**src/rtl/hazard_pkg.sv**
```systemverilog
// hazard_pkg: shared state encoding and forwarding-select constants for hazard_ctrl.
package hazard_pkg;
  typedef enum logic [1:0] {INIT, RUN, LDSTALL, MEMWAIT} state_e;
  localparam logic [1:0] FWD_RF  = 2'b00;
  localparam logic [1:0] FWD_MEM = 2'b01;
  localparam logic [1:0] FWD_WB  = 2'b10;
endpackage

```
**src/rtl/hazard_ctrl_fwd_unit.sv**
```systemverilog
// fwd_unit: selects the youngest in-flight producer of one EX source operand.
// Ports: src_i (EX source index), mem_rd_i/mem_regwrite_i and wb_rd_i/wb_regwrite_i
// (downstream writers), sel_o (FWD_RF / FWD_MEM / FWD_WB).
module fwd_unit
  import hazard_pkg::*;
#(
  parameter int REGINDEX = 5
) (
  input  logic [REGINDEX-1:0] src_i,
  input  logic [REGINDEX-1:0] mem_rd_i,
  input  logic                mem_regwrite_i,
  input  logic [REGINDEX-1:0] wb_rd_i,
  input  logic                wb_regwrite_i,
  output logic [1:0]          sel_o
);
  logic mem_hit, wb_hit;
  assign mem_hit = mem_regwrite_i && mem_rd_i != '0 && mem_rd_i == src_i;
  assign wb_hit  = wb_regwrite_i && wb_rd_i != '0 && wb_rd_i == src_i;
  assign sel_o   = mem_hit ? FWD_MEM : wb_hit ? FWD_WB : FWD_RF;
endmodule

```
**src/rtl/hazard_ctrl.sv**
```systemverilog
// hazard_ctrl: pipeline stall/flush/forward controller for a 5-stage pipeline.
// Inputs: clk, rst (async active-low), ID sources, EX/MEM/WB destinations and
// write flags, ex_branch_taken, dmem_req/dmem_ready handshake.
// Outputs: pipeline-register enables/flushes, fwd_a/fwd_b operand selects,
// stall_cnt (saturating count of cycles with pc_en=0).
// Build option HAZARD_CTRL_FORWARD_EN: enables EX forwarding so only load-use
// stalls remain; without it every RAW on EX/MEM producers stalls.
module hazard_ctrl
  import hazard_pkg::*;
#(
  parameter int REGINDEX = 5,
  parameter int CNTW     = 16
) (
  input  logic                clk,
  input  logic                rst,
  input  logic [REGINDEX-1:0] id_rs1,
  input  logic [REGINDEX-1:0] id_rs2,
  input  logic                id_use_rs1,
  input  logic                id_use_rs2,
  input  logic [REGINDEX-1:0] ex_rs1,
  input  logic [REGINDEX-1:0] ex_rs2,
  input  logic [REGINDEX-1:0] ex_rd,
  input  logic                ex_regwrite,
  input  logic                ex_memread,
  input  logic [REGINDEX-1:0] mem_rd,
  input  logic                mem_regwrite,
  input  logic [REGINDEX-1:0] wb_rd,
  input  logic                wb_regwrite,
  input  logic                ex_branch_taken,
  input  logic                dmem_req,
  input  logic                dmem_ready,
  output logic                pc_en,
  output logic                ifid_en,
  output logic                ifid_flush,
  output logic                idex_en,
  output logic                idex_flush,
  output logic                exmem_en,
  output logic                memwb_en,
  output logic [1:0]          fwd_a,
  output logic [1:0]          fwd_b,
  output logic [CNTW-1:0]     stall_cnt
);
`ifdef HAZARD_CTRL_FORWARD_EN
  localparam bit FWD_EN = 1'b1;
`else
  localparam bit FWD_EN = 1'b0;
`endif
  localparam logic [CNTW-1:0] CNT_MAX = '1;
  state_e state_q, state_d;
  logic [CNTW-1:0] cnt_q, cnt_d;
  logic mem_wait, load_use, raw, stall_req;
  logic [1:0] sel_a, sel_b;
  fwd_unit #(.REGINDEX(REGINDEX)) u_fwd_a (
    .src_i(ex_rs1), .mem_rd_i(mem_rd), .mem_regwrite_i(mem_regwrite),
    .wb_rd_i(wb_rd), .wb_regwrite_i(wb_regwrite), .sel_o(sel_a)
  );
  fwd_unit #(.REGINDEX(REGINDEX)) u_fwd_b (
    .src_i(ex_rs2), .mem_rd_i(mem_rd), .mem_regwrite_i(mem_regwrite),
    .wb_rd_i(wb_rd), .wb_regwrite_i(wb_regwrite), .sel_o(sel_b)
  );
  assign mem_wait = dmem_req && !dmem_ready;
  assign load_use = ex_memread && ex_regwrite && ex_rd != '0 &&
                    ((id_use_rs1 && id_rs1 == ex_rd) || (id_use_rs2 && id_rs2 == ex_rd));
  // Without forwarding, any used source still in flight in EX or MEM must wait;
  // WB needs no stall because the register file writes before it is read.
  assign raw = (id_use_rs1 && ((ex_regwrite && ex_rd != '0 && id_rs1 == ex_rd) ||
                               (mem_regwrite && mem_rd != '0 && id_rs1 == mem_rd))) ||
               (id_use_rs2 && ((ex_regwrite && ex_rd != '0 && id_rs2 == ex_rd) ||
                               (mem_regwrite && mem_rd != '0 && id_rs2 == mem_rd)));
  // With forwarding a load-use needs exactly one bubble, so LDSTALL never re-stalls.
  assign stall_req = FWD_EN ? (load_use && state_q == RUN) : raw;
  always_ff @(posedge clk or negedge rst) begin
    if (!rst) begin
      state_q <= INIT;
      cnt_q   <= '0;
    end else begin
      state_q <= state_d;
      cnt_q   <= cnt_d;
    end
  end
  always_comb begin
    state_d = state_q;
    unique case (state_q)
      INIT:         state_d = RUN;
      RUN, LDSTALL: state_d = mem_wait ? MEMWAIT : ex_branch_taken ? RUN : stall_req ? LDSTALL : RUN;
      MEMWAIT:      state_d = dmem_ready ? RUN : MEMWAIT;
    endcase
  end
  always_comb begin
    pc_en      = 1'b0;
    ifid_en    = 1'b0;
    ifid_flush = 1'b0;
    idex_en    = 1'b0;
    idex_flush = 1'b0;
    exmem_en   = 1'b0;
    memwb_en   = 1'b0;
    if (rst) begin
      unique case (state_q)
        INIT: begin
          {pc_en, ifid_en, idex_en, exmem_en, memwb_en} = '1;
          {ifid_flush, idex_flush} = 2'b11;
        end
        MEMWAIT: {pc_en, ifid_en, idex_en, exmem_en, memwb_en} = {5{dmem_ready}};
        default: begin
          pc_en      = !mem_wait && (ex_branch_taken || !stall_req);
          ifid_en    = pc_en;
          idex_en    = !mem_wait;
          exmem_en   = !mem_wait;
          memwb_en   = !mem_wait;
          ifid_flush = !mem_wait && ex_branch_taken;
          idex_flush = !mem_wait && (ex_branch_taken || stall_req);
        end
      endcase
    end
  end
  assign fwd_a     = (rst && FWD_EN) ? sel_a : FWD_RF;
  assign fwd_b     = (rst && FWD_EN) ? sel_b : FWD_RF;
  assign cnt_d     = (!pc_en && cnt_q != CNT_MAX) ? cnt_q + 1'b1 : cnt_q;
  assign stall_cnt = cnt_q;
endmodule

```
**config.mk**
```make
export PLATFORM = asap7
export DESIGN_NAME = hazard_ctrl
export DESIGN_NICKNAME = d
export VERILOG_FILES = /design/src/rtl/hazard_pkg.sv /design/src/rtl/hazard_ctrl_fwd_unit.sv /design/src/rtl/hazard_ctrl.sv
export SDC_FILE = /design/constraint.sdc
export NUM_CORES = 1
export LEC_CHECK = 0
export ABC_AREA = 0
export BUFFER_PORTS_ARGS = -buffer_cell BUFx2_ASAP7_75t_R
export CAP_MARGIN = 20
export CORE_ASPECT_RATIO = 1.1
export CORE_MARGIN = 2
export CORE_UTILIZATION = 30
export CORNER = TC
export CTS_CLUSTER_DIAMETER = 20
export DETAILED_ROUTE_END_ITERATION = 10
export MAX_ROUTING_LAYER = M5
export SETUP_SLACK_MARGIN = 15.0
export SYNTH_ARGS = -nofsm -noshare
export SYNTH_HDL_FRONTEND = slang
export SYNTH_HIERARCHICAL = 1
export SYNTH_MINIMUM_KEEP_SIZE = 0
export SYNTH_SLANG_ARGS = --single-unit
```
**constraint.sdc**
```tcl
# times in ps, capacitances in fF
create_clock -name clk -period 500 [get_ports clk]
set_input_delay 25 -clock clk [delete_from_list [all_inputs] [get_ports clk]]
set_output_delay 25 -clock clk [all_outputs]
set_load 2 [all_outputs]
```
After elaboration in Yosys (flattened, before gate mapping) --
Index checks and enable logic that the tools add are counted.
Storage, ports and cells: register bits 18, input port bits 46, output and inout bits 27
Operators by class: $add $sub $neg 1, equality and inequality tests 8, mux-type cells 13, reductions and logical operators 26
Operators by type and width (count):
- equality test 5 bit | 4
- adder 16 x 1 -> 16 bit (second input constant) | 1
- != test 16 bit (second input constant) | 1
- logical AND 1 bit | 13
- nonzero test 5 bit | 2
- two-way mux 2 bit | 4
- case mux 1 bit (2 select lines) | 4
- case mux 2 bit (3 select lines) | 1
- logical OR 1 bit | 5
- equality test 2 bit (second input constant) | 2
- logical NOT 1 bit | 4
- two-way mux 1 bit | 4
- equality test 2 x 1 -> 1 bit (second input constant) | 1
- logical NOT 2 bit | 1
- OR reduction 2 bit | 1

Longest topological paths before layout --
depth in word-level cells 13, mapped depth 10, depth with buffers taken out 9

Least setup slack after synthesis --
OpenSTA, ideal clock, no wires.
path type register -> register, start register cnt_q[0] (netlist: stall_cnt[0]), end register cnt_q[12] (netlist: stall_cnt[12]), data arrival time 337.8 ps, stages on the path, launching flop included 9, period minus slack after synthesis 366.2 ps, path buffers 1, path slack 133.8 ps, setup time 28.5 ps, path through DFFASRHQNx1 -> OR4x1 -> OR3x1 -> OR3x1 -> NOR2x1 -> AND5x2 -> BUFx6f -> OR3x1 -> XNOR2x1
On the way: cells in the longest elaborated chain, start to end 2, elaborated cells between the ends (all ways) 3, those cells by class 1 x add/sub; 1 x eq/ne; 1 x reduce/logical
Ends and longest elaborated chain:
- from (decl) | RTL line hazard_ctrl.sv:50 | logic [CNTW-1:0] cnt_q, cnt_d;
- from (signal assigned) | RTL line hazard_ctrl.sv:78 | cnt_q <= cnt_d;
- branches (longest 2 deep; another with adder 16 x 1 -> 16 bit)
Several ways; the timed one is not identified. A chain may end at the register's enable or synchronous reset.

Final worst setup path --
start register cnt_q[0] (netlist: stall_cnt[0]), end register cnt_q[7] (netlist: stall_cnt[7])
Same word-level chain as after synthesis.

==> results.py <==
metrics = {
    "outcome": {
        "outcome": "finished clean",
    },
    "critical_path": {
        "cp-start-kind": "flop",
        "worst_setup_path_end_kind": "flop",
        "crit_start": "stall_cnt[0]",
        "cp.required_ps": 528,
        "critical_path.max_fanout": 12,
        "crit-reg2reg-launch": "stall_cnt[0]",
        "critical_path_arrival_ps": 415,
        "worstSetupPathType": "reg2reg",
    },
    "global_route": {
        "grt_usage": 0.04566,
        "grt_pass1_wl_um": 688,
        "grt_pass1_vias": 1473,
        "grt-ovfl-total": 0,
        "grt_start_max_net_pins": 22,
    },
    "finish": {
        "utilization": 0.3995,
        "area_growth_pct": 29.46,
        "n_antenna_cell": 0,
        "num-fill-cells": 350,
        "drive_above_1_share": 0.4236,
        "fin_nets": 250,
        "finalInstanceArea_um2": 25.82,
    },
    "clocking": {
        "clock-sinks": 18,
        "root_buffer": "BUFx2",
        "clock_path_buffers": 2,
        "cts_buffers": 3,
        "clkSlewWorstSetupHoldPaths_ps": 34,
        "cts_setup_buffers": 0,
        "cts_resized": 0,
        "holdBufCountCts": 1,
        "insertion_delay_ps": 46,
        "cts_tree": "built",
        "htreeDepth": 1,
    },
    "timing": {
        "slew_viol_final": 0,
        "tns_ps": 0,
        "slew_headroom": 0.7163,
        "rsz0062_at_grt": "false",
        "hold_violations": 0,
        "clock.fmax_mhz": 2584,
        "finClkSkew_ps": 5.023,
        "post-route-min-period_ps": 387.0,
        "setup_viol": 0,
        "holdWs_ps": 0.1061,
        "worstMarginPinSlew_ps": 90.78,
        "timing.final.crit_share": 0.7739,
    },
    "synth": {
        "netlist_top_cells_area": "DFFASRHQNx1, XNOR2x2, XNOR2x1",
        "synthCells": 137,
        "synthesis.area_um2": 19.95,
        "ys_top_cells_by_count": "INVx1, XNOR2x2, DFFASRHQNx1, OR3x1, XNOR2x1",
        "syn_avg_cell_area_um2": 0.1456,
        "ys_types": 29,
        "synth_compound_area_frac": 0.1023,
        "synth-xor-area-share": 0.2580,
        "synth_comb_area_leader": "XOR/XNOR gates",
        "synth_top_area_cell": "DFFASRHQNx1",
        "synth-simple-area-share": 0.1974,
        "yosysTopAreaCellShare": 0.3421,
        "synth_flop_cell": "DFFASRHQNx1",
        "synthArstFlopShare": 1.000,
        "synth_fa_ha_area_frac": 0,
        "ys_seq_elements": 18,
        "synth.yosys.warnings": 32,
        "yosysSeqAreaShare": 0.3421,
    },
    "floorplan": {
        "die_h_um": 12.55,
        "core_um2": 64.63,
        "initial_utilization": 0.3086,
        "die-area_um2": 147.8,
        "die_width_um": 11.77,
        "boundaryPins": 73,
        "row_count": 31,
    },
    "power": {
        "power.density_nw_per_um2": 8354,
        "max-vdd-ir-drop_mv": 1.348,
        "total_power_mw": 0.2157,
        "power.leakage_nw": 17.62,
    },
    "drt": {
        "dr.pass1.iters": 3,
        "ant_nets": 0,
        "drc_errors": 0,
        "drt_wl_total_um": 427,
        "drt_iter0_drc": 16,
        "viasPerCell": 5.279,
        "via_count": 1399,
        "routedWlPerCell_um": 1.611,
    },
    "hold_path": {
        "hp-class": "in2async",
    },
    "placed_design": {
        "post_dp_cell_area_um2": 25.35,
        "routabilityCongestion": 0.5803,
        "portBuffers": 51,
        "dp_hpwl_um": 371,
    },
    "flow_run": {
        "max-cap-violations": 0,
    },
}
## metal layers
layer  wire, um  vias up  share of wire  GRT usage
M7            0        -              0          -
M6            0        0              0          -
M5           23        0          0.054    0.01349
M4           66       21           0.15    0.02891
M3          183       85           0.43    0.06236
M2          154      748           0.36    0.06920
M1            -      545              -          -
## stage by stage
step,cells,setup slack [ps]
CTS,265,112.5
floorplan,157,133.8
detailed placement,260,112.5
global route,265,100.0
finish,265,113.0
global placement,260,111.4
## layout make-up
cell class / instances / area (um2) / share of cell area
clock buffers: 4 / 0.3937 / 0.01525
inverters: 20 / 0.9185 / 0.03557
multi-input cells: 87 / 11.12 / 0.4308
flip-flops and latches: 18 / 6.823 / 0.2643
well taps: 62 / 1.808 / 0.07002
tie cells: 22 / 0.9623 / 0.03727
repair buffers: 52 / 3.791 / 0.1468
## worst max-delay path, stage by stage, from the launching register on
cell,delay (ps)
DFFASRHQNx1,85
OR4x1,58
OR3x1,43
OR3x1,40
NOR2x1,23
AND5x2,65
OR4x1,31
XNOR2x1,23
## final timing paths
path | to | slack (ps) | cells past startpoint
worst min register to register | stall_cnt[15] | 58 | 1
max in group asynchronous | stall_cnt[0] | 473 | 2
worst max-delay path | stall_cnt[7] | 113 | 7
worst min-delay path | stall_cnt[6] | 0.1 | 2
min in group clk | state_q[0] | 5 | 2
worst max register to register | stall_cnt[7] | 113 | 7
## logic make-up (layout without fill, tap and decap cells)
family / Yosys count / count (layout)
xor+xnor: 31 / 31
compound gates: 17 / 17
buf+inv: 30 / 76
flops: 18 / 18
simple gates: 39 / 39
other cells: 2 / 22
## registers in the layout, indices dropped and copies added, names as in the netlist
register,flops
state_q,2
stall_cnt,16
## placed cells by master, fill, tap and decap left out
cell type,n
AND2x2,2
AND3x1,1
AND4x1,1
AND5x1,4
AND5x2,1
AO21x1,3
AO22x1,1
AO32x1,1
AOI211x1,1
AOI21x1,2
AOI22x1,4
BUFx2,55
BUFx8,1
DFFASRHQNx1,18
INVx1,19
INVx4,1
NOR2x1,4
NOR2x2,1
OA21x2,3
OAI21x1,2
OR2x2,3
OR3x1,14
OR4x1,7
OR5x1,1
TIEHIx1,18
TIELOx1,4
XNOR2x1,12
XNOR2x2,19
## report_power, final
group	switching (mW)	internal, mW	leakage, nW
Sequential	0.0155	0.0675	3.44
Combinational	0.0556	0.0508	13.7
Clock	0.0134	0.0129	0.443
Total	0.0845	0.131	17.6
No activity file was read; power rests on OpenSTA's default activity.
